### src/rtl/fp_norm_round_pipe.sv
// Three-stage normalize/round pipeline: two's-complement mantissa + biased exponent -> packed FP.
// Define FP_NORM_ROUND_STICKY_FLAGS_EN to enable the accumulating flags_sticky register.
module fp_norm_round_pipe #(
  parameter int unsigned EXP_W = 8,
  parameter int unsigned MAN_W = 23
) (
  input  logic                   clk,
  input  logic                   rst_n,
  input  logic                   in_valid,
  output logic                   in_ready,
  input  logic [MAN_W+4:0]       in_mant,
  input  logic [EXP_W-1:0]       in_exp,
  output logic                   out_valid,
  input  logic                   out_ready,
  output logic [EXP_W+MAN_W:0]   out_r,
  output logic [2:0]             out_flags,
  output logic [2:0]             flags_sticky,
  input  logic                   flags_clr
);

  localparam int unsigned M     = MAN_W + 5;
  localparam int unsigned MAG_W = M - 1;       // carry..sticky
  localparam int unsigned NRM_W = M - 2;       // hidden..sticky
  localparam int unsigned EW    = EXP_W + 2;
  localparam int unsigned FR_W  = MAN_W + 1;
  localparam int unsigned LZ_W  = $clog2(NRM_W + 1);
  localparam logic signed [EW-1:0] EXP_MAX  = EW'((1 << EXP_W) - 1);
  localparam logic signed [EW-1:0] EXP_ZERO = '0;

  logic                   rdy_q, rdy_d;
  logic                   v1_q, v1_d, v2_q, v2_d, v3_q, v3_d;
  logic                   sign1_q, sign1_d, sign2_q, sign2_d;
  logic [MAG_W-1:0]       mag1_q, mag1_d;
  logic [EXP_W-1:0]       exp1_q, exp1_d;
  logic [NRM_W-1:0]       nrm2_q, nrm2_d;
  logic signed [EW-1:0]   exp2_q, exp2_d;
  logic [EXP_W+MAN_W:0]   r3_q, r3_d;
  logic [2:0]             flg3_q, flg3_d;

  logic                   ld1_c, ld2_c, ld3_c, acc_c;
  logic [LZ_W-1:0]        lzc;
  logic                   lz_found;
  logic                   round_up, inexact;
  logic [FR_W-1:0]        frac_rnd;
  logic signed [EW-1:0]   exp_fin;

  // A stage loads when empty or when its downstream stage loads.
  assign ld3_c    = !v3_q || out_ready;
  assign ld2_c    = !v2_q || ld3_c;
  assign ld1_c    = !v1_q || ld2_c;
  assign in_ready = rdy_q && ld1_c;
  assign acc_c    = in_valid && in_ready;

  assign out_valid = v3_q;
  assign out_r     = r3_q;
  assign out_flags = flg3_q;

  always_comb begin
    rdy_d    = 1'b1;
    v1_d     = ld1_c ? acc_c : v1_q;
    v2_d     = ld2_c ? v1_q  : v2_q;
    v3_d     = ld3_c ? v2_q  : v3_q;
    sign1_d  = sign1_q;
    mag1_d   = mag1_q;
    exp1_d   = exp1_q;
    sign2_d  = sign2_q;
    nrm2_d   = nrm2_q;
    exp2_d   = exp2_q;
    r3_d     = r3_q;
    flg3_d   = flg3_q;
    lzc      = '0;
    lz_found = 1'b0;

    // S1: sign / magnitude
    if (acc_c) begin
      sign1_d = in_mant[M-1];
      mag1_d  = in_mant[M-1] ? MAG_W'(~in_mant[M-2:0] + MAG_W'(1)) : in_mant[M-2:0];
      exp1_d  = in_exp;
    end

    // S2: leading-zero count below the carry bit, then normalize
    for (int i = NRM_W - 1; i >= 0; i--) begin
      if (!lz_found && mag1_q[i]) begin
        lzc      = LZ_W'(NRM_W - 1 - i);
        lz_found = 1'b1;
      end
    end
    if (ld2_c && v1_q) begin
      sign2_d = sign1_q;
      if (mag1_q[MAG_W-1]) begin
        nrm2_d = {mag1_q[MAG_W-1:2], |mag1_q[1:0]};
        exp2_d = EW'({2'b00, exp1_q}) + EW'(1);
      end else begin
        nrm2_d = NRM_W'(mag1_q[NRM_W-1:0] << lzc);
        exp2_d = EW'({2'b00, exp1_q}) - EW'(lzc);
      end
    end

    // S3: round to nearest-even, then range check on the final exponent
    round_up = nrm2_q[1] && (nrm2_q[0] || nrm2_q[2]);
    inexact  = nrm2_q[1] || nrm2_q[0];
    frac_rnd = {1'b0, nrm2_q[NRM_W-2:2]} + FR_W'(round_up);
    exp_fin  = exp2_q + EW'(frac_rnd[MAN_W]);
    if (ld3_c && v2_q) begin
      if (!nrm2_q[NRM_W-1]) begin
        r3_d   = '0;
        flg3_d = 3'b000;
      end else if (exp_fin >= EXP_MAX) begin
        r3_d   = {sign2_q, {EXP_W{1'b1}}, {MAN_W{1'b0}}};
        flg3_d = 3'b101;
      end else if (exp_fin <= EXP_ZERO) begin
        r3_d   = {sign2_q, {(EXP_W + MAN_W){1'b0}}};
        flg3_d = 3'b011;
      end else begin
        r3_d   = {sign2_q, exp_fin[EXP_W-1:0], frac_rnd[MAN_W-1:0]};
        flg3_d = {2'b00, inexact};
      end
    end
  end

  always_ff @(posedge clk or negedge rst_n) begin
    if (!rst_n) begin
      rdy_q   <= 1'b0;
      v1_q    <= 1'b0;
      v2_q    <= 1'b0;
      v3_q    <= 1'b0;
      sign1_q <= 1'b0;
      mag1_q  <= '0;
      exp1_q  <= '0;
      sign2_q <= 1'b0;
      nrm2_q  <= '0;
      exp2_q  <= '0;
      r3_q    <= '0;
      flg3_q  <= '0;
    end else begin
      rdy_q   <= rdy_d;
      v1_q    <= v1_d;
      v2_q    <= v2_d;
      v3_q    <= v3_d;
      sign1_q <= sign1_d;
      mag1_q  <= mag1_d;
      exp1_q  <= exp1_d;
      sign2_q <= sign2_d;
      nrm2_q  <= nrm2_d;
      exp2_q  <= exp2_d;
      r3_q    <= r3_d;
      flg3_q  <= flg3_d;
    end
  end

`ifdef FP_NORM_ROUND_STICKY_FLAGS_EN
  logic [2:0] sticky_q, sticky_d;

  // A handshake in the same cycle as a clear still lands its flags.
  always_comb begin
    sticky_d = flags_clr ? 3'b000 : sticky_q;
    if (v3_q && out_ready) sticky_d = sticky_d | flg3_q;
  end

  always_ff @(posedge clk or negedge rst_n) begin
    if (!rst_n) sticky_q <= 3'b000;
    else        sticky_q <= sticky_d;
  end

  assign flags_sticky = sticky_q;
`else
  logic unused_flags_clr;
  assign unused_flags_clr = flags_clr;
  assign flags_sticky     = 3'b000;
`endif

endmodule

### config.mk
export PLATFORM = ihp-sg13g2
export DESIGN_NAME = fp_norm_round_pipe
export DESIGN_NICKNAME = d
export VERILOG_FILES = /design/src/rtl/fp_norm_round_pipe.sv
export SDC_FILE = /design/constraint.sdc
export NUM_CORES = 1
export LEC_CHECK = 0
export BUFFER_PORTS_ARGS = -buffer_cell sg13g2_buf_2
export CELL_PAD_IN_SITES_DETAIL_PLACEMENT = 1
export CELL_PAD_IN_SITES_GLOBAL_PLACEMENT = 1
export CORE_MARGIN = 18
export CORE_UTILIZATION = 36
export DETAILED_ROUTE_END_ITERATION = 8
export GPL_TIMING_DRIVEN = 0
export HOLD_SLACK_MARGIN = 0.06
export PLACE_DENSITY_LB_ADDON = 0.1
export SYNTH_ARGS = -nofsm -noshare
export SYNTH_HDL_FRONTEND = slang
export SYNTH_SLANG_ARGS = --single-unit
### constraint.sdc
create_clock -name clk -period 4.4 [get_ports clk]
set_input_delay 0.88 -clock clk [delete_from_list [all_inputs] [get_ports clk]]
set_output_delay 0.88 -clock clk [all_outputs]
set_load 0.02 [all_outputs]
==> run_results.csv, run 1 <==
group,metric,value,unit
cts,clock_tree_from_tritoncts,"built",
timing,max_clock_freq,320,MHz
placed_design,hpwlAfterDp,27600,um
layout,nFillCells,2579,
cts,clock_sink_count,112,
route,post_drt_via_cell_ratio,6.47,
worst_setup_path,cp.required,4.58,ns
worst_hold_path,hp-class,"reg2reg",
placed_design,place_congestion,0.502,
timing,fin_worst_skew,0.0176,ns
synth,post_synthesis_xor_xnor_area_fraction,6.68,%
synth,synth_compound_gate_area_share,14.2,%
layout,finish.net_count,1106,
worst_hold_path,timing.hold.worst.start,"out_r[16]$_DFFE_PN0P_",
timing,final.setup.worst_slack,1.27,ns
synth,netlist_top_cells_area,"dfrbpq_1 41%, nand2_1 7.9%, mux2_1 7.8%, o21ai_1 6.9%, buf_1 3.9%",
timing,timing.final.hold_violations,0,
route,postRouteAntennaNets,0,
layout,final_cell_mix,"147 x nand2_1, 138 x buf_1, 112 x dfrbpq_1, 103 x o21ai_1, 85 x buf_2",
worst_setup_path,rr_worst_depth,17,
grt,pin_count_of_the_biggest_net_entering_global_routing,17,
cts,cts_root_buf,"buf_8",
cts,htree_num_levels,4,
floorplanning,floorplan.core_area,0.0365,mm^2
layout,area_delta_synth_final,14.2,%
synth,yosysSeqAreaShare,40.7,%
timing,drv_fanout,1,
flow_run,max_cap_violations,0,
layout,post_route_core_utilization,42.2,%
worst_hold_path,holdPathStages,2,
timing,finalMaxSlewViolations,0,
synth,synth_mux_area_share,9.51,%
worst_setup_path,critPathLaunchType,"register",
run_status,run_status,"finished with violations",
cts,cts-root-to-sink-buffers,2,
power_and_ir_drop,power.ir.vdd_worst,3.48,mV
synth,yosys_register_bits,112,
placed_design,dp_slack,1.31,ns
floorplanning,placement_rows,50,
worst_setup_path,critPathCaptureType,"register",
floorplanning,die_width,229,um
route,routed_wirelength,34100,um
grt,first_pass_grt_wire_length,51700,um
cts,cts.hold.buffers_added,0,
floorplanning,floorplan.die_area,0.0527,mm^2
cts,cts_repair_resize_count,0,
grt,grt-ovfl-total,0,
floorplanning,fp.dieH,229,um
worst_setup_path,cp.arrival,3.31,ns
worst_setup_path,timing.rr.start,"mag1_q[15]$_DFFE_PN0P_",
synth,primary_flip_flop_cell_chosen_by_synthesis_mapping,"dfrbpq_1",
route,number_of_drc_markers_in_iteration_0,325,
worst_setup_path,critPathMaxFanout,8,
timing,final_min_period_over_clock_period,71.1,%
layout,antenna_cells,0,
floorplanning,start_util,36.9,%
synth,postSynthCellCount,904,
floorplanning,tapcell.inserted,0,
layout,final_cell_area,0.0154,mm^2
cts,worstSkewPairLatency,0.31,ns
worst_hold_path,hold_end,"out_r[16]$_DFFE_PN0P_",
synth,synth.distinct_cells,35,
timing,final_setup_vio_count,0,
grt,global_route.usage.total,8.70,%
worst_setup_path,path_class,"reg2reg",
route,post-route-drc-count,0,
synth,synth_area_per_cell,14.9,um^2
power_and_ir_drop,p_leak,1.31,uW
route,length_of_the_first_detailed_routing_pass_in_iterations,5,
placed_design,place.port_buffers,75,
grt,first_global_vias,7329,
worst_setup_path,rrSetupSlack,1.27,ns
timing,rsz_0062_raised_after_global_routing,"false",
run_status,failed_checks,"fanout limit",
cts,path_clk_slew,0.03,ns
synth,synthesis.area,0.0135,mm^2
timing,timing.max_slew.rel_slack,83.6,%
route,post_drt_wl_per_cell,32.0,um
timing,min_period,3.13,ns
synth,synth_largest_area_cell,"dfrbpq_1",
route,detailroute.via_count,6873,
synth,post_synth_and_or_nand_nor_area_fraction,22.0,%
power_and_ir_drop,fin_total_pwr,3860,uW
synth,combinational_family_with_the_most_area_after_synthesis,"simple AND/OR/NAND/NOR gates",
layout,mostFrequentLayoutCell,"nand2_1",
power_and_ir_drop,powerDensity,251,mW/mm^2
synth,yosys_warnings,1,
timing,setup-tns-final,0,ns
worst_setup_path,r2r-end,"nrm2_q[9]$_DFFE_PN0P_",
cts,post-cts-setup-buffers,0,
floorplanning,floorplan.io_pins,81,
layout,share_of_cells_above_drive_strength_1,10.4,%
placed_design,post_dp_cell_area,0.0146,mm^2
synth,synth_top_area_share,40.7,%
cts,cts_made_buffers,17,
grt,antenna_violations_before_repair,0,
timing,tightestPinTransition,0.412,ns
## how the worst max path moves through the flow
stage,end,slack (ns),startpoint
finish,nrm2_q[9]$_DFFE_PN0P_,1.27,mag1_q[15]$_DFFE_PN0P_
global placement,mag1_q[26]$_DFFE_PN0P_,1.37,in_mant[1]
detailed placement,nrm2_q[8]$_DFFE_PN0P_,1.31,mag1_q[16]$_DFFE_PN0P_
global route,nrm2_q[9]$_DFFE_PN0P_,1.03,mag1_q[16]$_DFFE_PN0P_
CTS,nrm2_q[8]$_DFFE_PN0P_,1.30,mag1_q[16]$_DFFE_PN0P_
floorplan,mag1_q[26]$_DFFE_PN0P_,1.92,in_mant[1]
## metrics by stage
| stage | hold WS, ns | instances |
|---|---|---|
| 3_3_place_gp | 0.272 | 981 |
| 2_1_floorplan | 0.273 | 906 |
| 6_report | 0.280 | 1063 |
| 4_1_cts | 0.285 | 1063 |
| 5_1_grt | 0.300 | 1063 |
| 3_5_place_dp | 0.276 | 1046 |
## layer usage
layer	vias to the layer above	global-route usage [%]	wire, um
Metal1	3513	-	-
Metal2	3241	20.9	17400
Metal3	119	14.1	15600
Metal4	0	0.466	1070
Metal5	-	0	0
## where the power goes
part / internal, uW / total, uW / switching [uW]
Sequential: 1760 / 1880 / 119
Combinational: 480 / 1140 / 656
Clock: 545 / 846 / 299
Total: 2780 / 3860 / 1070
## critical path: stages, from the launching register on
cell and delay [ns]:
dfrbpq_1 0.17, buf_2 0.08, buf_1 0.19, nor4_1 0.40, nand4_1 0.18, buf_1 0.16
nor3_1 0.21, nor3_1 0.08, buf_4 0.10, buf_1 0.17, buf_2 0.14, buf_1 0.20
mux2_1 0.24, mux4_1 0.21, nor2_1 0.04, nor4_1 0.22, a21oi_1 0.11, o21ai_1 0.10
## final cells by class
cell class,count,area [um^2],share of cell area (%)
timing repair buffer,140,1150,7.49
buffer,88,720,4.68
sequential,112,5490,35.7
inverter,37,201,1.31
tie,4,29.0,0.189
multi-input combinational,665,7050,45.8
clock buffer,17,749,4.87
## state kept, by name (all words and copies together), names as in the netlist, 3 cells and up
signal     flops
out_r         32
out_flags      3
exp2_q        10
mag1_q        27
nrm2_q        26
exp1_q         8
## synthesized netlist by cell type (all sizes together), types with 11 or more instances
| master | count |
|---|---|
| a21oi | 37 |
| nor2 | 50 |
| nand2 | 148 |
| xnor2 | 30 |
| and2 | 19 |
| nor3 | 18 |
| nor4 | 17 |
| buf | 88 |
| a22oi | 27 |
| or2 | 11 |
| nand4 | 13 |
| mux2 | 58 |
| inv | 37 |
| a221oi | 16 |
| xor2 | 32 |
| o21ai | 103 |
| nand3 | 28 |
| dfrbpq | 112 |
| nand2b | 13 |
## cell families after synthesis
group | count (synthesis)
AOI/OAI and AO/OA | 192
DFF | 112
xor gates and xnor gates | 62
and+or+nand+nor | 347
other | 2
muxes | 64
buffers and inverters | 125
(Power assumes the default switching activity.)
==> inputs of run 2 (changes only) <==
==> constraint.sdc (replaced) <==
create_clock -name clk -period 2.6 [get_ports clk]
set_input_delay 0.52 -clock clk [delete_from_list [all_inputs] [get_ports clk]]
set_output_delay 0.52 -clock clk [all_outputs]
set_load 0.02 [all_outputs]
==> run 2 against run 1 <==
Net effect:
- the flow still finishes with violations (fanout limit)
- combinational power grew 68%
- worst setup slack lost 1.1 ns
- clock-buffer cell count is the same
- wire length grew 0.70%
- register-to-register slack lost 1.1 ns
- die area is the same
- clock power grew 69%
- first-iteration DRC count shrank 2.2%
- critical path depth shrank 2
- sequential share of layout area shrank 0.39 points
- cell area grew 1.1%
- power grew 70%
- critical path type unchanged
- critical endpoint is now nrm2_q[8]$_DFFE_PN0P_
==> run_results.csv, run 2 (same netlist as run 1, synthesis figures left out) <==
group,metric,value,unit
worst_hold_path,hp-class,"reg2reg",
cts,cts-root-to-sink-buffers,2,
placed_design,hpwlAfterDp,27600,um
power_and_ir_drop,fin_total_pwr,6560,uW
worst_setup_path,path_class,"reg2reg",
route,post_drt_via_cell_ratio,6.48,
cts,worstSkewPairLatency,0.31,ns
power_and_ir_drop,power.switching_fraction,27.9,%
power_and_ir_drop,switching_power,1830,uW
grt,first_global_vias,7371,
layout,area_delta_synth_final,15.5,%
worst_setup_path,crit_start,"mag1_q[24]$_DFFE_PN0P_",
power_and_ir_drop,power.ir.vdd_worst,7.06,mV
timing,tightestPinTransition,0.329,ns
floorplanning,placement_rows,50,
cts,cts_made_buffers,17,
power_and_ir_drop,p_clk_share,21.8,%
worst_setup_path,critPathMaxFanout,8,
layout,largest_register_ff_count,32,
layout,post_route_core_utilization,42.7,%
power_and_ir_drop,p_int,4730,uW
timing,final.hold.worst_slack,0.280,ns
route,length_of_the_first_detailed_routing_pass_in_iterations,5,
route,number_of_drc_markers_in_iteration_0,318,
worst_setup_path,crit_path_max_incr_delay,0.26,ns
grt,metal4_usage,0.499,%
grt,pin_count_of_the_biggest_net_entering_global_routing,17,
timing,final_setup_vio_count,0,
worst_setup_path,library_cell_appearing_most_often_on_the_critical_path,"buf_2",
flow_run,max_cap_violations,0,
floorplanning,floorplan.io_pins,81,
timing,final_min_period_over_clock_period,94.9,%
run_status,failed_checks,"fanout limit",
timing,timing.max_slew.rel_slack,86.9,%
worst_setup_path,critPathLaunchType,"register",
route,post-route-drc-count,0,
floorplanning,tapcell.inserted,0,
timing,fin_worst_skew,0.0170,ns
route,detailroute.via_count,6919,
grt,antenna_violations_before_repair,0,
timing,rsz_0062_raised_after_global_routing,"false",
layout,mostFrequentLayoutCell,"nand2_1",
worst_setup_path,critPathCaptureType,"register",
floorplanning,die_width,229,um
layout,final_cell_mix,"147 x nand2_1, 128 x buf_1, 111 x dfrbpq_1, 103 x o21ai_1, 94 x buf_2",
worst_setup_path,cells_along_the_critical_path,"buf_1, nor4_2, nand4_1, buf_2, nor3_2, nor3_1, buf_4, buf_2, buf_2, buf_4, mux2_1, mux4_1, mux2_1, a221oi_1, a21oi_1",
timing,min_period,2.47,ns
worst_setup_path,r2r-end,"nrm2_q[8]$_DFFE_PN0P_",
power_and_ir_drop,p_leak,1.30,uW
timing,finalMaxSlewViolations,0,
floorplanning,floorplan.core_area,0.0365,mm^2
grt,layer_with_the_highest_usage_after_global_routing,"Metal2",
layout,finish.net_count,1111,
cts,clock_tree_from_tritoncts,"built",
grt,use_metal3,14.2,%
worst_setup_path,rrSetupSlack,0.13,ns
worst_setup_path,worst_setup_path_endpoint,"nrm2_q[8]$_DFFE_PN0P_",
timing,timing.final.hold_violations,0,
cts,cts.hold.buffers_added,0,
placed_design,place.port_buffers,75,
floorplanning,start_util,36.9,%
floorplanning,fp.dieH,229,um
grt,global_route.usage.total,8.75,%
run_status,run_status,"finished with violations",
timing,max_clock_freq,405,MHz
route,post_drt_wl_per_cell,32.1,um
layout,share_of_cells_above_drive_strength_1,12.6,%
power_and_ir_drop,share_comb_of_total_power,29.3,%
grt,global_route.usage.metal2,21.0,%
cts,path_clk_slew,0.03,ns
worst_setup_path,timing.rr.start,"mag1_q[24]$_DFFE_PN0P_",
power_and_ir_drop,p_seq_share,48.8,%
grt,first_pass_grt_wire_length,52000,um
worst_setup_path,cp.arrival,2.65,ns
cts,clock_sink_count,112,
route,postRouteAntennaNets,0,
cts,htree_num_levels,4,
floorplanning,floorplan.die_area,0.0527,mm^2
timing,drv_fanout,1,
power_and_ir_drop,powerDensity,421,mW/mm^2
cts,cts_root_buf,"buf_8",
worst_setup_path,critical_path.slowest_cell,"nor4_2",
placed_design,place_congestion,0.502,
worst_setup_path,cp.required,2.79,ns
worst_setup_path,rr_worst_depth,15,
layout,antenna_cells,0,
grt,grt-ovfl-total,0,
route,routed_wirelength,34300,um
==> run 2: changes by cell type in the layout (fill, tap and decap cells not counted), sizes merged <==
cell  delta
buf      +5
==> run 2: per-layer routing <==
layer,routed length (um),up-vias
Metal1,-,3524
Metal2,17400,3242
Metal3,15600,149
Metal4,1300,4
Metal5,17,-
==> run 2: worst min path at each step <==
stage                                      from               endpoint  slack, ns  cells past startpoint
after floorplan           nrm2_q[0]$_DFFE_PN0P_  nrm2_q[0]$_DFFE_PN0P_       0.27                      2
after global placement     out_r[7]$_DFFE_PN0P_   out_r[7]$_DFFE_PN0P_       0.27                      2
after CTS                 out_r[16]$_DFFE_PN0P_  out_r[16]$_DFFE_PN0P_       0.28                      2
after global routing       out_r[2]$_DFFE_PN0P_   out_r[2]$_DFFE_PN0P_       0.30                      2
final                     out_r[16]$_DFFE_PN0P_  out_r[16]$_DFFE_PN0P_       0.28                      2
after detailed placement  out_r[16]$_DFFE_PN0P_  out_r[16]$_DFFE_PN0P_       0.28                      2
==> run 2: repair_timing <==
action,CTS,global route
pin swaps,6,4
setup buffers,7,4
endpoints found under the setup margin,52,37
cloned,0,0
gates resized for setup,12,15
==> run 2: area by class of cell <==
cell class              instances  area (um^2)
inverters                      37          201
tie cells                       4         29.0
repair buffers                151         1290
fillers                      2574        20900
clock buffers                  17          749
plain buffers                  82          679
multi-input cells             665         7130
flip-flops and latches        112         5490
==> run 2: metrics by stage <==
step | setup TNS [ns] | instances | area [um^2] | worst slack (ns)
final | 0 | 1068 | 15600 | 0.133
after global routing | 0 | 1068 | 15600 | 0.00109
after CTS | 0 | 1070 | 15500 | 0.0125
after detailed placement | -12.24 | 1046 | 14600 | -0.485
after global placement | -0.400 | 981 | 14200 | -0.0726
after floorplan | 0 | 906 | 13500 | 0.476
==> run 2: power groups by stage <==
stage / logic, uW / registers, uW / clock network, uW
2_1_floorplan: 1160 / 3280 / 0
3_3_place_gp: 1850 / 3210 / 0
3_5_place_dp: 1920 / 3210 / 0
4_1_cts: 1950 / 3190 / 1470
5_1_grt: 2120 / 3260 / 1530
6_report: 1920 / 3200 / 1430
==> run 2: worst max-delay path: cells and delay by family (launching register included) <==
family | cells | cell delay, ns
buf+inv | 6 | 0.73
mux | 3 | 0.56
simple gates | 4 | 0.61
flops | 1 | 0.17
compound gates | 2 | 0.30
==> inputs of run 3 (changes only) <==
--- a/config.mk
+++ b/config.mk
@@ -13,7 +13,7 @@
 export DETAILED_ROUTE_END_ITERATION = 8
 export GPL_TIMING_DRIVEN = 0
 export HOLD_SLACK_MARGIN = 0.06
-export PLACE_DENSITY_LB_ADDON = 0.1
+export PLACE_DENSITY = 0.76
 export SYNTH_ARGS = -nofsm -noshare
 export SYNTH_HDL_FRONTEND = slang
 export SYNTH_SLANG_ARGS = --single-unit
==> run 3 against run 2 <==
Net effect:
- the flow still finishes with violations (fanout limit)
- cell count about the same
- critical path depth up 2
- sequential cell count unchanged
- combinational power about the same
- via count up 0.64%
- die area unchanged
- clock power about the same
- global-route usage down 0.48 points
- first-iteration DRC count up 19%
- sequential power about the same
- largest cell class unchanged
==> run_results.csv, run 3 (same netlist as run 1, synthesis figures left out) <==
group,metric,value,unit
run_status,run_status,"finished with violations",
run_status,failed_checks,"fanout limit",
floorplanning,floorplan.die_area,0.0527,mm^2
worst_setup_path,rr_worst_depth,17,
route,post_drt_via_cell_ratio,6.51,
placed_design,place_congestion,0.505,
power_and_ir_drop,power.ir.vdd_worst,4.89,mV
cts,cts-root-to-sink-buffers,2,
cts,clock_tree_from_tritoncts,"built",
layout,antenna_cells,0,
layout,largest_register_ff_count,32,
route,metal3RoutedLength,15000,um
cts,cts.hold.buffers_added,0,
power_and_ir_drop,powerDensity,421,mW/mm^2
timing,timing.max_slew.rel_slack,87.5,%
grt,first_global_vias,7306,
route,detailroute.via_count,6963,
worst_setup_path,critPathMaxFanout,8,
route,post-route-drc-count,0,
cts,path_clk_slew,0.03,ns
floorplanning,die_width,229,um
worst_setup_path,cp.arrival,2.63,ns
floorplanning,tapcell.inserted,0,
worst_hold_path,hp-class,"reg2reg",
grt,first_pass_grt_wire_length,50200,um
grt,antenna_violations_before_repair,0,
timing,drv_fanout,1,
grt,grt-ovfl-total,0,
timing,final_setup_vio_count,0,
route,number_of_drc_markers_in_iteration_0,380,
placed_design,dpl.cell_count,1049,
timing,fin_worst_skew,0.00685,ns
timing,finalMaxSlewViolations,0,
route,detailroute.wirelength.metal4,779,um
grt,global_route.usage.total,8.26,%
route,routed_wirelength,32500,um
timing,max_clock_freq,408,MHz
route,post_drt_wl_per_cell,30.4,um
power_and_ir_drop,p_leak,1.29,uW
worst_setup_path,cp.required,2.78,ns
layout,final_cell_mix,"147 x nand2_1, 134 x buf_1, 106 x dfrbpq_1, 103 x o21ai_1, 88 x buf_2",
worst_setup_path,path_class,"reg2reg",
timing,tightestPinTransition,0.312,ns
route,postRouteAntennaNets,0,
cts,cts_root_buf,"buf_8",
placed_design,hpwlAfterDp,26000,um
route,wl_metal2,16800,um
flow_run,max_cap_violations,0,
timing,final.hold.worst_slack,0.279,ns
cts,cts_made_buffers,17,
floorplanning,placement_rows,50,
layout,area_delta_synth_final,15.5,%
timing,timing.final.hold_violations,0,
floorplanning,fp.dieH,229,um
layout,mostFrequentLayoutCell,"nand2_1",
layout,finish.net_count,1112,
layout,share_of_cells_above_drive_strength_1,12.5,%
timing,min_period,2.45,ns
floorplanning,start_util,36.9,%
timing,final_min_period_over_clock_period,94.2,%
layout,post_layout_nonfiller_instances,1069,
cts,clock_sink_count,112,
cts,htree_num_levels,4,
worst_hold_path,holdPathStages,2,
route,length_of_the_first_detailed_routing_pass_in_iterations,5,
floorplanning,floorplan.io_pins,81,
placed_design,dp_slack,-0.484,ns
power_and_ir_drop,fin_total_pwr,6550,uW
grt,pin_count_of_the_biggest_net_entering_global_routing,17,
floorplanning,floorplan.core_area,0.0365,mm^2
placed_design,place.port_buffers,75,
worst_setup_path,critPathCaptureType,"register",
timing,final.setup.worst_slack,0.150,ns
cts,worstSkewPairLatency,0.31,ns
worst_setup_path,critPathLaunchType,"register",
==> run 3: changes by cell type in the layout (fill, tap and decap cells not counted), sizes merged <==
cell / previous run / this run
buf: 250 / 251
==> run 3: layout make-up <==
cell class,instances,area [um^2]
buffer,77,648
clock buffer,17,749
fill,2622,20900
inverter,37,201
multi-input combinational,665,7110
sequential,112,5500
tie,4,29.0
timing repair buffer,157,1320
==> run 3: final timing paths <==
| kind | from | end | slack [ns] |
|---|---|---|---|
| min in group asynchronous | rst_n | mag1_q[12]$_DFFE_PN0P_ | 0.63 |
| max in group asynchronous | rst_n | out_r[4]$_DFFE_PN0P_ | 1.09 |
| hold / removal | out_r[17]$_DFFE_PN0P_ | out_r[17]$_DFFE_PN0P_ | 0.28 |
| setup / recovery | mag1_q[15]$_DFFE_PN0P_ | nrm2_q[8]$_DFFE_PN0P_ | 0.15 |
| setup reg to reg | mag1_q[15]$_DFFE_PN0P_ | nrm2_q[8]$_DFFE_PN0P_ | 0.15 |
| hold reg to reg | out_r[17]$_DFFE_PN0P_ | out_r[17]$_DFFE_PN0P_ | 0.28 |
==> run 3: worst max-delay path, stage by stage (launching register included) <==
cell and delay (ns):
dfrbpq_1 0.17, buf_2 0.09, buf_4 0.14, nor4_2 0.06
buf_1 0.08, buf_1 0.10, nand2b_1 0.05, o21ai_1 0.08
a221oi_1 0.17, buf_2 0.16, and2_1 0.11, buf_4 0.10
buf_2 0.12, buf_4 0.15, mux4_1 0.27, mux2_1 0.15
a221oi_1 0.25, a21oi_1 0.07
==> run 3: layer usage <==
| layer | GRT usage (%) | part of all wire (%) |
|---|---|---|
| Metal5 | 0 | 0.018 |
| Metal4 | 0.0250 | 2.4 |
| Metal3 | 13.7 | 46 |
| Metal2 | 19.9 | 52 |
==> run 3: report_power, final <==
group	internal (uW)	total, uW	switching, uW
Clock	923	1420	501
Sequential	2980	3230	247
Combinational	832	1900	1070
Total	4740	6550	1820
==> run 3: timing repair <==
action | CTS | global route
setup endpoints to repair | 47 | 31
gates resized for setup | 11 | 18
setup buffers | 4 | 10
pin swaps | 5 | 9
==> run 3: per-stage QoR <==
step | TNS, ns | cell area (um^2) | util, %
after floorplan | 0 | 13500 | -
after global placement | -0.00443 | 14200 | 38.9
after detailed placement | -8.38 | 14700 | 40.2
after CTS | 0 | 15500 | 42.5
after global routing | -0.0303 | 15600 | 42.7
final | 0 | 15600 | 42.7
